This run uses the ASAP7 PDK with modified .lib files. The gates' delay, capacitance and power values were changed, so the results differ from those of the original ASAP7. The other PDK files (.lef, .gds, wire RC) are unchanged.

===== src/rtl/sync_down_counter_nbit.sv =====
// Loadable N-bit down counter with one-shot and auto-reload modes.
// Used as the timeout / interval timer in the sequential block set.
module sync_down_counter_nbit #(
   parameter int N = 8
) (
   input  logic         clk,
   input  logic         rst,
   input  logic         en,
   input  logic         load,
   input  logic [N-1:0] load_val,
   input  logic         mode,
   output logic [N-1:0] Q,
   output logic         tc,
   output logic         busy,
   output logic         done
);

   typedef enum logic [1:0] {
      IDLE = 2'd0,
      RUN  = 2'd1,
      DONE = 2'd2
   } state_t;

   state_t       state, state_nxt;
   logic [N-1:0] reload, reload_nxt;
   logic [N-1:0] q_nxt;
   logic         tc_nxt;

   always_ff @(posedge clk or negedge rst) begin
      if (!rst) begin
         state  <= IDLE;
         reload <= '0;
         Q      <= '0;
         tc     <= 1'b0;
      end else begin
         state  <= state_nxt;
         reload <= reload_nxt;
         Q      <= q_nxt;
         tc     <= tc_nxt;
      end
   end

   // Expiry is detected at Q==1 so the count never wraps below zero.
   always_comb begin
      state_nxt  = state;
      reload_nxt = reload;
      q_nxt      = Q;
      tc_nxt     = 1'b0;
      if (load) begin
         q_nxt      = load_val;
         reload_nxt = load_val;
         state_nxt  = (load_val != '0) ? RUN : DONE;
      end else if (state == RUN && en) begin
         if (Q == N'(1)) begin
            tc_nxt = 1'b1;
            if (mode) begin
               q_nxt = reload;
            end else begin
               q_nxt     = '0;
               state_nxt = DONE;
            end
         end else begin
            q_nxt = Q - N'(1);
         end
      end
   end

   assign busy = (state == RUN);
   assign done = (state == DONE);

endmodule


===== config.mk =====
export PLATFORM = asap7
export DESIGN_NAME = sync_down_counter_nbit
export DESIGN_NICKNAME = d
export VERILOG_FILES = /design/src/rtl/sync_down_counter_nbit.sv
export SDC_FILE = /design/constraint.sdc
export NUM_CORES = 1
export LEC_CHECK = 0
export BC_NLDM_LIB_FILES = /design/modified/asap7sc7p5t_AO_RVT_FF_nldm_211120.lib /design/modified/asap7sc7p5t_INVBUF_RVT_FF_nldm_220122.lib /design/modified/asap7sc7p5t_OA_RVT_FF_nldm_211120.lib /design/modified/asap7sc7p5t_SIMPLE_RVT_FF_nldm_211120.lib /design/modified/asap7sc7p5t_SEQ_RVT_FF_nldm_220123.lib
export BUFFER_PORTS_ARGS = -buffer_cell BUFx2_ASAP7_75t_R
export CAP_MARGIN = 20
export CORE_MARGIN = 1
export CORE_UTILIZATION = 55
export CORNER = BC
export DETAILED_ROUTE_END_ITERATION = 12
export GPL_TIMING_DRIVEN = 0
export PLACE_DENSITY = 0.82
export SYNTH_ARGS = -nofsm -noshare
export SYNTH_HDL_FRONTEND = slang
export SYNTH_SLANG_ARGS = --single-unit

===== constraint.sdc =====
# times in ps, capacitances in fF
create_clock -name clk -period 230 [get_ports clk]
set_input_delay 46 -clock clk [delete_from_list [all_inputs] [get_ports clk]]
set_output_delay 46 -clock clk [all_outputs]
set_load 3 [all_outputs]

===== asap7_excerpts/config.mk =====
# Excerpt of asap7/config.mk
# A value set with ?= is a default, which the design's own settings replace.
export DONT_USE_CELLS          = *x1p*_ASAP7* *xp*_ASAP7*
export DONT_USE_CELLS          += SDF* ICG*
export PLACE_DENSITY ?= 0.60
export MIN_ROUTING_LAYER       ?= M2
export MIN_CLK_ROUTING_LAYER   ?= M4
export MAX_ROUTING_LAYER       ?= M7

===== asap7_excerpts/tech.lef =====
# Excerpt of asap7/lef/asap7_tech_1x_201209.lef
LAYER M2
  TYPE ROUTING ;
  DIRECTION HORIZONTAL ;
  WIDTH 0.018 ;
  PITCH 0.045 0.036 ;
END M2
LAYER M3
  TYPE ROUTING ;
  DIRECTION VERTICAL ;
  PITCH 0.036 ;
  WIDTH 0.018 ;
END M3
LAYER M4
  TYPE ROUTING ;
  DIRECTION HORIZONTAL ;
  PITCH 0.048 ;
  WIDTH 0.024 ;
END M4
LAYER M5
  TYPE ROUTING ;
  DIRECTION VERTICAL ;
  PITCH 0.048 ;
  WIDTH 0.024 ;
END M5
LAYER M6
  TYPE ROUTING ;
  DIRECTION HORIZONTAL ;
  PITCH 0.064 ;
  WIDTH 0.032 ;
END M6
LAYER M7
  TYPE ROUTING ;
  DIRECTION VERTICAL ;
  PITCH 0.064 ;
  WIDTH 0.032 ;
  TYPE ROUTING ;
  DIRECTION VERTICAL ;
END M7
# Excerpt of asap7/lef/asap7sc7p5t_28_R_1x_220121a.lef
SITE asap7sc7p5t
  CLASS CORE ;
  SIZE 0.054 BY 0.270 ;
END asap7sc7p5t

===== asap7_excerpts/setRC.tcl =====
# Excerpt of asap7/setRC.tcl
# kohm/um and fF/um, for estimates until the routed wires are extracted.
set_layer_rc -layer M2 -resistance 4.62311E-02 -capacitance 1.84542E-01
set_layer_rc -layer M3 -resistance 3.63251E-02 -capacitance 1.53955E-01
set_layer_rc -layer M4 -resistance 2.03083E-02 -capacitance 1.89434E-01
set_layer_rc -layer M5 -resistance 1.93005E-02 -capacitance 1.71593E-01
set_layer_rc -layer M6 -resistance 1.18619E-02 -capacitance 1.76146E-01
set_layer_rc -layer M7 -resistance 1.25311E-02 -capacitance 1.47030E-01
set_wire_rc -signal -resistance 3.23151E-02 -capacitance 1.73323E-01
set_wire_rc -clock -resistance 5.13971E-02 -capacitance 1.44549E-01

===== asap7_excerpts/modified/cells.lib =====
/* modified .lib: these are not the original PDK's values */
/* An excerpt, not the whole library; the values are the modified ones that the flow read. It holds,
   for a selection of cell families, the type with the most total area after synthesis of run 1. It
   also covers part of the worst setup path after synthesis of run 1. Delay tables are given for
   some arcs of that path, cut to the rows and columns near its slews and loads. Where several
   tables fit an arc's edges, the slowest sets its delay; tables that set no delay on this path are
   left out. The other tables are samples, cut to their first index points. Units and nominal
   conditions, the same in each file, are given once. Other cells, attributes and tables are
   omitted. */
/* /design/modified/asap7sc7p5t_AO_RVT_FF_nldm_211120.lib (modified) */
library (asap7sc7p5t_AO_RVT_FF_nldm_211120) {
  delay_model : table_lookup;
  capacitive_load_unit (1,ff);
  leakage_power_unit : "1pW";
  time_unit : "1ps";
  voltage_unit : "1V";
  nom_voltage : 0.77;
  lu_table_template (delay_template_7x7_x1) {
    variable_1 : input_net_transition;
    variable_2 : total_output_net_capacitance;
  }
  power_lut_template (power_template_7x7_x1) {
    variable_1 : input_transition_time;
    variable_2 : total_output_net_capacitance;
  }
  cell (AO21x1_ASAP7_75t_R) {
    area : 0.08748;
    leakage_power () {
      value : 40.1874;
    }
    pin (Y) {
      direction : output;
      function : "(A1 * A2) + (B)";
      internal_power () {
        related_pin : "B";
        when : "(!A1 * !A2)";
        rise_power (power_template_7x7_x1) {
          index_1 ("5, 10, 20");
          index_2 ("0.72, 1.44, 2.88");
          values ( \
            "0.109615, 0.114772, 0.119244", \
            "0.104352, 0.108596, 0.113224", \
            "0.10127, 0.105117, 0.110005" \
          );
        }
      }
    }
    pin (A1) {
      direction : input;
      capacitance : 0.644808;
    }
    pin (A2) {
      direction : input;
      capacitance : 0.65954;
    }
    pin (B) {
      direction : input;
      capacitance : 0.659842;
    }
  }
  cell (AOI22x1_ASAP7_75t_R) {
    area : 0.1458;
    pin (Y) {
      direction : output;
      function : "(!A1 * !B1) + (!A1 * !B2) + (!A2 * !B1) + (!A2 * !B2)";
      timing () {
        related_pin : "A1";
        timing_sense : negative_unate;
        timing_type : combinational;
        when : "(A2 * !B1 * B2)";
        cell_rise (delay_template_7x7_x1) {
          index_1 ("5, 10");
          index_2 ("0.72, 1.44, 2.88");
          values ( \
            "8.66811, 10.5085, 14.0648", \
            "10.1513, 11.9828, 15.596" \
          );
        }
      }
    }
    pin (A1) {
      direction : input;
      capacitance : 1.24687;
    }
    pin (A2) {
      direction : input;
      capacitance : 1.38836;
    }
    pin (B1) {
      direction : input;
      capacitance : 1.14732;
    }
    pin (B2) {
      direction : input;
      capacitance : 1.2985;
    }
  }
}
/* /design/modified/asap7sc7p5t_INVBUF_RVT_FF_nldm_220122.lib (modified) */
library (asap7sc7p5t_INVBUF_RVT_FF_nldm_211120) {
  lu_table_template (delay_template_7x7_x1) {
    variable_1 : input_net_transition;
    variable_2 : total_output_net_capacitance;
  }
  power_lut_template (power_template_7x7_x1) {
    variable_1 : input_transition_time;
    variable_2 : total_output_net_capacitance;
  }
  cell (BUFx3_ASAP7_75t_R) {
    area : 0.08748;
    leakage_power () {
      value : 90.0208;
    }
    pin (Y) {
      direction : output;
      function : "A";
    }
    pin (A) {
      direction : input;
      capacitance : 0.679643;
    }
  }
  cell (BUFx6f_ASAP7_75t_R) {
    area : 0.1458;
    pin (Y) {
      direction : output;
      function : "A";
      timing () {
        related_pin : "A";
        timing_sense : positive_unate;
        timing_type : combinational;
        cell_rise (delay_template_7x7_x1) {
          index_1 ("20, 40");
          index_2 ("2.88, 5.76");
          values ( \
            "21.1008, 23.4601", \
            "25.8938, 28.3193" \
          );
        }
      }
    }
    pin (A) {
      direction : input;
      capacitance : 1.3065;
    }
  }
  cell (INVx1_ASAP7_75t_R) {
    area : 0.04374;
    leakage_power () {
      value : 14.3511;
    }
    pin (Y) {
      direction : output;
      function : "!A";
      timing () {
        related_pin : "A";
        timing_sense : negative_unate;
        timing_type : combinational;
        cell_rise (delay_template_7x7_x1) {
          index_1 ("5, 10, 20");
          index_2 ("0.72, 1.44");
          values ( \
            "5.35398, 7.38976", \
            "6.87759, 9.12331", \
            "9.03379, 12.0168" \
          );
        }
      }
      internal_power () {
        related_pin : "A";
        rise_power (power_template_7x7_x1) {
          index_1 ("5, 10, 20");
          index_2 ("0.72, 1.44, 2.88");
          values ( \
            "0.132697, 0.136666, 0.139922", \
            "0.127764, 0.130153, 0.13257", \
            "0.129487, 0.130421, 0.131199" \
          );
        }
      }
    }
    pin (A) {
      direction : input;
      capacitance : 0.704227;
    }
  }
}
/* /design/modified/asap7sc7p5t_OA_RVT_FF_nldm_211120.lib (modified) */
library (asap7sc7p5t_OA_RVT_FF_nldm_211120) {
  lu_table_template (delay_template_7x7_x1) {
    variable_1 : input_net_transition;
    variable_2 : total_output_net_capacitance;
  }
  cell (OAI21x1_ASAP7_75t_R) {
    area : 0.11664;
    leakage_power () {
      value : 31.1354;
    }
    pin (Y) {
      direction : output;
      function : "(!A1 * !A2) + (!B)";
      timing () {
        related_pin : "A1";
        timing_sense : negative_unate;
        timing_type : combinational;
        cell_rise (delay_template_7x7_x1) {
          index_1 ("5, 10, 20");
          index_2 ("0.72, 1.44");
          values ( \
            "6.55673, 8.20443", \
            "7.85139, 9.47324", \
            "10.012, 12.0181" \
          );
        }
      }
    }
    pin (A1) {
      direction : input;
      capacitance : 1.1029;
    }
    pin (A2) {
      direction : input;
      capacitance : 0.960239;
    }
    pin (B) {
      direction : input;
      capacitance : 1.22721;
    }
  }
}
/* /design/modified/asap7sc7p5t_SIMPLE_RVT_FF_nldm_211120.lib (modified) */
library (asap7sc7p5t_SIMPLE_RVT_FF_nldm_250407) {
  lu_table_template (delay_template_7x7) {
    variable_1 : input_net_transition;
    variable_2 : total_output_net_capacitance;
  }
  cell (AND2x2_ASAP7_75t_R) {
    area : 0.08748;
    cell_leakage_power : 53.9198;
    leakage_power () {
      value : 53.9198;
    }
    pin (Y) {
      direction : output;
      function : "(A * B)";
    }
    pin (A) {
      direction : input;
      capacitance : 0.616424;
    }
    pin (B) {
      direction : input;
      capacitance : 0.628942;
    }
  }
  cell (AND3x1_ASAP7_75t_R) {
    area : 0.08748;
    pin (Y) {
      direction : output;
      function : "(A * B * C)";
      timing () {
        related_pin : "C";
        timing_sense : positive_unate;
        timing_type : combinational;
        cell_rise (delay_template_7x7) {
          index_1 ("20, 40");
          index_2 ("1.44, 2.88");
          values ( \
            "18.1537, 21.9057", \
            "19.6657, 23.4814" \
          );
        }
      }
    }
    pin (A) {
      direction : input;
      capacitance : 0.712121;
    }
    pin (B) {
      direction : input;
      capacitance : 0.667567;
    }
    pin (C) {
      direction : input;
      capacitance : 0.703505;
    }
  }
  cell (AND5x1_ASAP7_75t_R) {
    area : 0.11664;
    pin (Y) {
      direction : output;
      function : "(A * B * C * D * E)";
      timing () {
        related_pin : "E";
        timing_sense : positive_unate;
        timing_type : combinational;
        cell_rise (delay_template_7x7) {
          index_1 ("5, 10, 20");
          index_2 ("5.76, 11.52");
          values ( \
            "36.3366, 49.7036", \
            "36.8736, 50.2394", \
            "37.7238, 51.0889" \
          );
        }
      }
    }
    pin (A) {
      direction : input;
      capacitance : 0.616701;
    }
    pin (B) {
      direction : input;
      capacitance : 0.567933;
    }
    pin (C) {
      direction : input;
      capacitance : 0.566392;
    }
    pin (D) {
      direction : input;
      capacitance : 0.566041;
    }
    pin (E) {
      direction : input;
      capacitance : 0.610841;
    }
  }
  cell (NAND2x1_ASAP7_75t_R) {
    area : 0.08748;
    cell_leakage_power : 27.7487;
    leakage_power () {
      value : 27.7487;
    }
    pin (Y) {
      direction : output;
      function : "(!A) + (!B)";
      timing () {
        related_pin : "A";
        timing_sense : negative_unate;
        timing_type : combinational;
        cell_rise (delay_template_7x7) {
          index_1 ("5, 10, 20");
          index_2 ("0.72, 1.44, 2.88");
          values ( \
            "8.06514, 10.1475, 14.1953", \
            "9.76974, 11.8645, 15.9399", \
            "12.7861, 15.2785, 19.5146" \
          );
        }
      }
    }
    pin (A) {
      direction : input;
      capacitance : 1.10056;
    }
    pin (B) {
      direction : input;
      capacitance : 1.10216;
    }
  }
  cell (NOR2x1_ASAP7_75t_R) {
    area : 0.08748;
    cell_leakage_power : 27.065;
    leakage_power () {
      value : 27.065;
    }
    pin (Y) {
      direction : output;
      function : "(!A * !B)";
      timing () {
        related_pin : "A";
        timing_sense : negative_unate;
        timing_type : combinational;
        cell_rise (delay_template_7x7) {
          index_1 ("5, 10, 20");
          index_2 ("0.72, 1.44, 2.88");
          values ( \
            "7.2763, 9.30214, 13.2644", \
            "8.58328, 10.6738, 14.6559", \
            "10.2671, 12.7595, 17.1843" \
          );
        }
      }
    }
    pin (A) {
      direction : input;
      capacitance : 1.05676;
    }
    pin (B) {
      direction : input;
      capacitance : 1.07106;
    }
  }
  cell (OR4x1_ASAP7_75t_R) {
    area : 0.10206;
    cell_leakage_power : 47.1202;
    leakage_power () {
      value : 47.1202;
    }
    pin (Y) {
      direction : output;
      function : "(A) + (B) + (C) + (D)";
      timing () {
        related_pin : "A";
        timing_sense : positive_unate;
        timing_type : combinational;
        cell_rise (delay_template_7x7) {
          index_1 ("5, 10, 20");
          index_2 ("0.72, 1.44");
          values ( \
            "10.2705, 12.3911", \
            "11.738, 13.8611", \
            "13.7608, 15.9263" \
          );
        }
      }
    }
    pin (A) {
      direction : input;
      capacitance : 0.617514;
    }
    pin (B) {
      direction : input;
      capacitance : 0.576826;
    }
    pin (C) {
      direction : input;
      capacitance : 0.575594;
    }
    pin (D) {
      direction : input;
      capacitance : 0.592616;
    }
  }
  cell (TIEHIx1_ASAP7_75t_R) {
    area : 0.04374;
    cell_leakage_power : 0.311345;
    leakage_power () {
      value : 0.311345;
    }
    pin (H) {
      direction : output;
      function : "1";
    }
  }
  cell (XNOR2x2_ASAP7_75t_R) {
    area : 0.16038;
    cell_leakage_power : 81.8135;
    leakage_power () {
      value : 81.8135;
    }
    pin (Y) {
      direction : output;
      function : "(A * B) + (!A * !B)";
      timing () {
        related_pin : "B";
        timing_sense : negative_unate;
        timing_type : combinational;
        when : "!A";
        cell_fall (delay_template_7x7) {
          index_1 ("5, 10, 20");
          index_2 ("1.44, 2.88");
          values ( \
            "28.4896, 31.4995", \
            "29.8817, 32.8857", \
            "32.0977, 35.1031" \
          );
        }
      }
    }
    pin (A) {
      direction : input;
      capacitance : 1.17964;
    }
    pin (B) {
      direction : input;
      capacitance : 1.10563;
    }
  }
}
/* /design/modified/asap7sc7p5t_SEQ_RVT_FF_nldm_220123.lib (modified) */
library (asap7sc7p5t_SEQ_RVT_FF_nldm_220123) {
  lu_table_template (delay_template_7x7) {
    variable_1 : input_net_transition;
    variable_2 : total_output_net_capacitance;
  }
  power_lut_template (passive_power_template_7x1) {
    variable_1 : input_transition_time;
  }
  cell (DFFASRHQNx1_ASAP7_75t_R) {
    area : 0.37908;
    leakage_power () {
      value : 102.962;
    }
    pin (QN) {
      direction : output;
      function : "IQN";
      timing () {
        related_pin : "CLK";
        timing_sense : non_unate;
        timing_type : rising_edge;
        cell_rise (delay_template_7x7) {
          index_1 ("5, 10");
          index_2 ("0.72, 1.44, 2.88");
          values ( \
            "42.8549, 46.9519, 53.7143", \
            "44.6124, 48.7212, 55.4867" \
          );
        }
      }
    }
    pin (CLK) {
      direction : input;
      capacitance : 0.518247;
      internal_power () {
        when : "(!D * !RESETN * !SETN * !QN)";
        rise_power (passive_power_template_7x1) {
          index_1 ("5, 10, 20");
          values ( \
            "0.27429, 0.270321, 0.266477" \
          );
        }
      }
    }
    pin (D) {
      direction : input;
      capacitance : 0.642132;
    }
    pin (RESETN) {
      direction : input;
      capacitance : 0.826996;
    }
    pin (SETN) {
      direction : input;
      capacitance : 1.19939;
    }
    ff (IQN,IQNN) {
      clear : "!SETN";
      clocked_on : "CLK";
      next_state : "!D";
      preset : "!RESETN";
    }
  }
}

# results with the modified .lib
Cells and area after synthesis of run 1, for the excerpt's cell types
{ "synth_cell_usage": {"columns": ["cell_type", "count", "total_area_um2"], "rows": [
  ["DFFASRHQNx1", 19, 7.203],
  ["AO21x1", 11, 0.962],
  ["INVx1", 19, 0.831],
  ["AND2x2", 8, 0.700],
  ["NAND2x1", 8, 0.700],
  ["OAI21x1", 6, 0.700],
  ["AND3x1", 4, 0.350],
  ["NOR2x1", 4, 0.350],
  ["XNOR2x2", 2, 0.321],
  ["OR4x1", 3, 0.306],
  ["AOI22x1", 2, 0.292],
  ["AND5x1", 2, 0.233],
  ["BUFx3", 2, 0.175],
  ["BUFx6f", 1, 0.146],
  ["TIEHIx1", 1, 0.044],
  ["types not in the excerpt (17)", 30, 3.630],
  ["all cells", 122, 16.942]
]} }

Slew, load and delay along the worst setup path after synthesis of run 1
Ideal clock, no wire load.
{ "synth_path_start": {"path_type": "register to register", "launch_clock_arrival_ps": 0.0} }
{ "synth_arcs": {"columns": ["cell_type", "arc", "edge_in_out", "input_transition_ps", "load_fF", "arc_delay_ps"], "rows": [
  ["DFFASRHQNx1", "CLK->QN", "rise->rise", 0.0, 1.31, 44.4],
  ["BUFx6f", "A->Y", "rise->rise", 20.3, 5.17, 23.1],
  ["AND5x1", "E->Y", "rise->rise", 12.3, 4.13, 33.3],
  ["AND3x1", "C->Y", "rise->rise", 27.2, 2.10, 20.4],
  ["XNOR2x2", "B->Y", "rise->fall", 14.9, 1.23, 30.5],
  ["AOI22x1", "A1->Y", "fall->rise", 9.8, 0.64, 9.9]
]} }
{ "synth_capture": {"t_arrival_ps": 161.6, "required_ps": 212.4, "slack_ps": 50.8} }

# results with the modified .lib
==> results.yml, run 1 <==
yosys:
  yosys.area.top_type_share_pct: 42.5
  synthesis.area_sq_um: 16.9
  yosysUniqueCellTypes: 32
  seq_area_frac_synth_pct: 42.5
  async_reset_ff_share_pct: 100
  synth_compound_area_share_pct: 24.0
  ys_dominant_reg_cell: "DFFASRHQNx1"
  yosysWarnings: 1
  synth_area_leaders: "DFFASRHQNx1 (43%), AO21x1 (5.7%), INVx1 (4.9%)"
  yosys.area.top_type: "DFFASRHQNx1"
  syn_inst: 122
  synth-xor-area-share_pct: 1.89
  yosys.area_share.simple_pct: 23.0
  synth_comb_area_leader: "compound AO/OA/AOI/OAI gates"
  ys_ff_latch: 19
  syn_area_per_cell_sq_um: 0.139
  yosys.area_share.adder_pct: 0
  yosys-top-cells-count: "DFFASRHQNx1 (19), INVx1 (19), AO21x1 (11)"
worst_setup_path:
  cp_top_family: "flip-flops"
  cpPeakStageDelay_ps: 68
  endpoint_kind: "primary output"
  crit_slowest_cell: "DFFASRHQNx1"
  worstSetupPathType: "flop to primary output"
  crit_required_ps: 184
  crit_arrival_ps: 176
  reg2reg_slack_ps: 36
  worstSetupStartpointType: "flop"
  critical_path_buf_inv_count: 2
  crit_path_cell_trace: "INVx1 -> AND2x2 -> BUFx2"
  worstPathMaxFanout: 6
cts:
  cts_buffers: 3
  cts_buffer_depth: 2
  cts_tree: "built"
  cts_root_buf: "BUFx2"
  cts_resized: 0
  clock-sinks: 19
  hold_buffers: 0
  clk_latency_ps: 49
  h-tree-depth: 1
  cts_setup_buffers: 0
  clk_pin_slew_ps: 35
flow_run:
  cap_violations: 0
routing:
  drc: 0
  route.detailed.wl_per_inst_um: 1.56
  drt-pass1-iter-count: 2
  drtAntennaViolNets: 0
  totalWireLength_um: 325
  avgViaCountPerCell: 6.19
  vias: 1288
  drtIter0Drc: 27
global_routing:
  grt-ovfl-total: 0
  grt_pass1_vias: 1303
  grt_pass1_wl_um: 544
  grt.total_usage_pct: 7.36
  grt_max_degree: 20
layout:
  final_layout_size_suffix_gt1_share_pct: 31.5
  num-fill-cells: 175
  final_util_pct: 70.4
  nets: 182
  area_growth_pct: 23.7
  insertedDiodeCount: 0
sta:
  worst_slew_pin_slew_ps: 85.3
  setup_viol: 0
  rsz0062_at_grt: "no"
  setup_tns_ps: 0
  slew_violations: 0
  hold_viol_final: 0
  post-route-min-period_ps: 222
  period_share_pct: 96.4
  timing.hold.ws_ps: 3.17
  setup_ws_ps: 8.23
  fin_skew_ps: 4.12
  fmax_ghz: 4.51
  maxSlewHeadroom_pct: 73.3
placement:
  pre_cts_slack_ps: 44.2
  io_buffers: 22
  place.gp.congestion: 0.478
  hpwlAfterDp_um: 255
outcome:
  status: "finished, final reports clean"
die:
  die_height_um: 7.55
  rows: 20
  core_area_sq_um: 29.7
  die_x_um: 7.55
  start_util_pct: 57.0
  ios: 24
  die_area_sq_um: 57.0
pwr:
  total_power_w: 0.000258
  ir_drop_uv: 5870
  leakage_nw: 5.06
  power_density_nw_per_um2: 12300
hold_path:
  hold_path.class: "input port to async pin"
## report_power, final
group          switching [W]  internal [W]  leakage (nW)
combinational      0.0000525     0.0000405          3.77
clock              0.0000407     0.0000180         0.104
sequential         0.0000153     0.0000915          1.19
total               0.000108      0.000150          5.06
## kinds of logic (layout without fill, tap and decap cells)
logic type                Yosys count  in the layout
and+or+nand+nor                    39             39
AOI/OAI and AO/OA                  35             35
buffers and inverters              26             54
DFF                                19             19
xor gates and xnor gates            2              2
other                               1             19
## flip-flops by register name (all words and copies together) (netlist names)
register	cells
Q	8
state	2
tc	1
reload	8
## cell type report
type                    instances  area [sq um]  area share (%)
multi-input cells              76          8.28            39.5
flip-flops and latches         19          7.20            34.4
clock buffers                   3         0.219            1.04
inverters                      21         0.948            4.52
repair buffers                 24          1.78            8.49
plain buffers                   5         0.467            2.23
clock inverters                 1        0.0583           0.278
well taps                      40          1.17            5.57
tie cells                      19         0.831            3.97
## cells in the final DEF (no fill, tap or decap)
cell type,Yosys,layout
DFFASRHQNx1,19,19
NAND2x1,8,8
OR4x1,3,3
AO221x1,1,1
AOI22x1,2,2
AOI211x1,4,4
BUFx2,2,27
AO21x2,1,1
AO21x1,11,11
AND4x1,3,3
NOR2x1,4,4
INVx1,19,19
AOI21x1,5,5
OR2x2,1,1
AND4x2,1,1
BUFx3,2,4
INVx2,2,3
AO32x1,1,1
TIEHIx1,1,19
OR3x1,2,2
AND5x2,1,1
NAND3x1,1,1
AND3x1,4,4
OR5x1,1,1
XNOR2x2,2,2
OA21x2,2,2
AND2x2,8,8
OA22x2,1,1
BUFx6f,1,1
AND5x1,2,2
OA211x2,1,1
OAI21x1,6,6
## path summary, 6_finish.rpt
path | cells after the start | from | endpoint
worst max-delay path | 3 | state[1] | done
worst min-delay path | 1 | rst | tc
worst max register to register | 5 | Q[3] | Q[7]
worst min register to register | 1 | reload[1] | reload[1]
max in group asynchronous | 1 | rst | reload[7]
min in group clk | 2 | load_val[5] | reload[5]
## stage by stage
step / instance area (sq um) / std cells
after floorplan: 17.7 / 140
after global placement: 20.5 / 202
after detailed placement: 20.5 / 202
after CTS: 20.8 / 206
after global routing: 21.0 / 208
final: 21.0 / 208
## per-layer routing
metal | part of all wire, % | global-route usage, % | wire length (um) | vias up
M4 | 9.5 | 2.37 | 31 | 20
M5 | 5.2 | 3.23 | 17 | 0
M6 | 0 | 0 | 0 | 0
M7 | 0 | 0 | 0 | -
M3 | 49 | 15.0 | 160 | 84
M2 | 35 | 15.4 | 115 | 693
M1 | - | - | - | 491
Note: power is estimated with default switching activity, not from simulation.
==> run 2, diff against run 1 <==
ABC_AREA = 1   (was not set)
CORE_MARGIN = not set   (was 1)
PLACE_DENSITY = 0.81   (was 0.82)
# results with the modified .lib
==> run 2 against run 1 <==
Effect of this change: final area increased by 8.3%; final cell count increased by 11%; combinational power increased by 27%; largest cell class unchanged; clock power increased by 3.8%; highest routed layer unchanged; flip-flop and latch count unchanged; largest power group is now combinational cells.
==> results.yml, run 2 <==
outcome:
  status: "finished, final reports clean"
yosys:
  yosys-top-cells-count: "INVx1 (20), DFFASRHQNx1 (19), OAI21x1 (17)"
  synth_area_leaders: "DFFASRHQNx1 (38%), OAI21x1 (11%), AND2x2 (7.0%)"
  yosys.area.top_type: "DFFASRHQNx1"
  yosys.area.top_type_share_pct: 38.4
  ys_ff_latch: 19
  ys_dominant_reg_cell: "DFFASRHQNx1"
  yosysMostFrequentCell: "INVx1"
  async_reset_ff_share_pct: 100
  yosysWarnings: 1
  syn_inst: 144
  synthesis.area_sq_um: 18.8
  yosysUniqueCellTypes: 25
  seq_area_frac_synth_pct: 38.4
  syn_area_per_cell_sq_um: 0.130
global_routing:
  grt_pass1_wl_um: 577
  grt_pass1_vias: 1332
  grt_max_degree: 20
  grt-ovfl-total: 0
  grt.total_usage_pct: 7.50
cts:
  cts_tree: "built"
  cts_resized: 0
  hold_buffers: 0
  cts_buffers: 3
  clk_pin_slew_ps: 33
  clock-sinks: 19
  cts_buffer_depth: 2
  cts_root_buf: "BUFx2"
  cts_setup_buffers: 0
  h-tree-depth: 1
  clk_latency_ps: 48
worst_setup_path:
  worstReg2RegStart: "Q[0]"
  worstPathMaxFanout: 3
  endpoint_kind: "primary output"
  worstSetupStartpointType: "flop"
  reg2reg_slack_ps: 54
  r2r-end: "state[1]"
  crit_required_ps: 184
  crit_arrival_ps: 172
  worstSetupPathType: "flop to primary output"
  rr_worst_depth: 6
layout:
  insertedDiodeCount: 0
  final_layout_size_suffix_gt1_share_pct: 30.9
  area_growth_pct: 20.8
  instances_no_fill: 230
  nets: 202
  final_util_pct: 69.2
  final_cell_mix: "BUFx2 (26), INVx1 (20), DFFASRHQNx1 (19), TIEHIx1 (19), OAI21x1 (17)"
  mostFrequentLayoutCell: "BUFx2"
  fin_area_sq_um: 22.7
  reg_top3: "Q (8), reload (8), state (2)"
  num-fill-cells: 197
die:
  die_height_um: 7.84
  die_x_um: 7.84
  core_area_sq_um: 32.8
  start_util_pct: 57.3
  ios: 24
  rows: 21
  die_area_sq_um: 61.5
sta:
  maxSlewHeadroom_pct: 73.3
  rsz0062_at_grt: "no"
  setup_tns_ps: 0
  slew_violations: 0
  worst_slew_pin_slew_ps: 85.5
  fmax_ghz: 4.58
  setup_ws_ps: 11.8
  setup_viol: 0
  hold_viol_final: 0
  fin_skew_ps: 3.53
  period_share_pct: 94.9
  post-route-min-period_ps: 218
routing:
  drc: 0
  route.detailed.wl_per_inst_um: 1.48
  route.m3.wl_um: 175
  avgViaCountPerCell: 5.62
  vias: 1293
  totalWireLength_um: 341
  wl_m2_um: 127
  drtIter0Drc: 32
  drtAntennaViolNets: 0
  highest_layer: "M5"
  drt-pass1-iter-count: 4
  dr_wl_m4_um: 27
pwr:
  leakage_nw: 5.74
  power_density_nw_per_um2: 12900
  ir_drop_uv: 7200
placement:
  pre_cts_slack_ps: 60.4
  dp.cells: 226
  placed_area_sq_um: 22.4
  io_buffers: 22
  hpwlAfterDp_um: 283
  place.gp.congestion: 0.485
flow_run:
  cap_violations: 0
hold_path:
  hold_path.class: "input port to async pin"
==> run 2: cell types whose count changed after synthesis, moves of 3 or more <==
cell | previous run | this run
AND2x2 | 8 | 15
AND3x1 | 4 | 8
AND4x1 | 3 | 0
AO21x1 | 11 | 14
AOI211x1 | 4 | 0
NOR2x1 | 4 | 14
OAI21x1 | 6 | 17
==> run 2: worst max-delay path by stage <==
stage                   from       end  slack, ps
global route        state[1]      busy          5
floorplan               Q[0]  state[1]         64
detailed placement      Q[0]  state[1]         60
CTS                 state[1]      busy         13
global placement        Q[0]  state[1]         62
finish              state[1]      busy         12
==> run 2: routing by layer <==
layer	global-route usage [%]	up-vias
M1	-	528
M2	16.4	694
M3	15.3	58
M4	2.57	13
M5	2.59	0
M6	0	0
M7	0	-
==> run 2: logic make-up (layout without fill, tap and decap cells) <==
kind of cell / Yosys count / after routing / synth area share (%)
AOI/OAI and AO/OA: 39 / 39 / 22.8
xor gates and xnor gates: 1 / 1 / 0.854
buffers and inverters: 29 / 55 / 9.16
DFF: 19 / 19 / 38.4
other: 1 / 19 / 0.233
and+or+nand+nor: 55 / 55 / 28.6
==> run 2: layout make-up <==
| cell class | instances | area (sq um) | area share, % |
|---|---|---|---|
| Multi-Input combinational cell | 95 | 9.81 | 43.3 |
| Sequential cell | 19 | 7.20 | 31.7 |
| Tap cell | 42 | 1.22 | 5.40 |
| Clock buffer | 4 | 0.292 | 1.29 |
| Tie cell | 19 | 0.831 | 3.66 |
| Inverter | 26 | 1.34 | 5.91 |
| Buffer | 3 | 0.379 | 1.67 |
| Timing Repair Buffer | 22 | 1.60 | 7.07 |
==> run 2: critical path, stage by stage (launching register included) <==
cell	delay [ps]
DFFASRHQNx1	64
INVx1	19
NOR2x1	13
BUFx2	28
==> run 2: through the flow <==
step	hold WS, ps	total power, W
after floorplan	26.4	0.000207
after global placement	48.0	0.000232
after detailed placement	48.7	0.000234
after CTS	5.52	0.000293
after global routing	3.88	0.000303
final	5.06	0.000292
==> run 2: where the power goes <==
part / switching, W / internal, W
registers: 0.0000182 / 0.0000949
logic: 0.0000705 / 0.0000478
clock network: 0.0000390 / 0.0000218
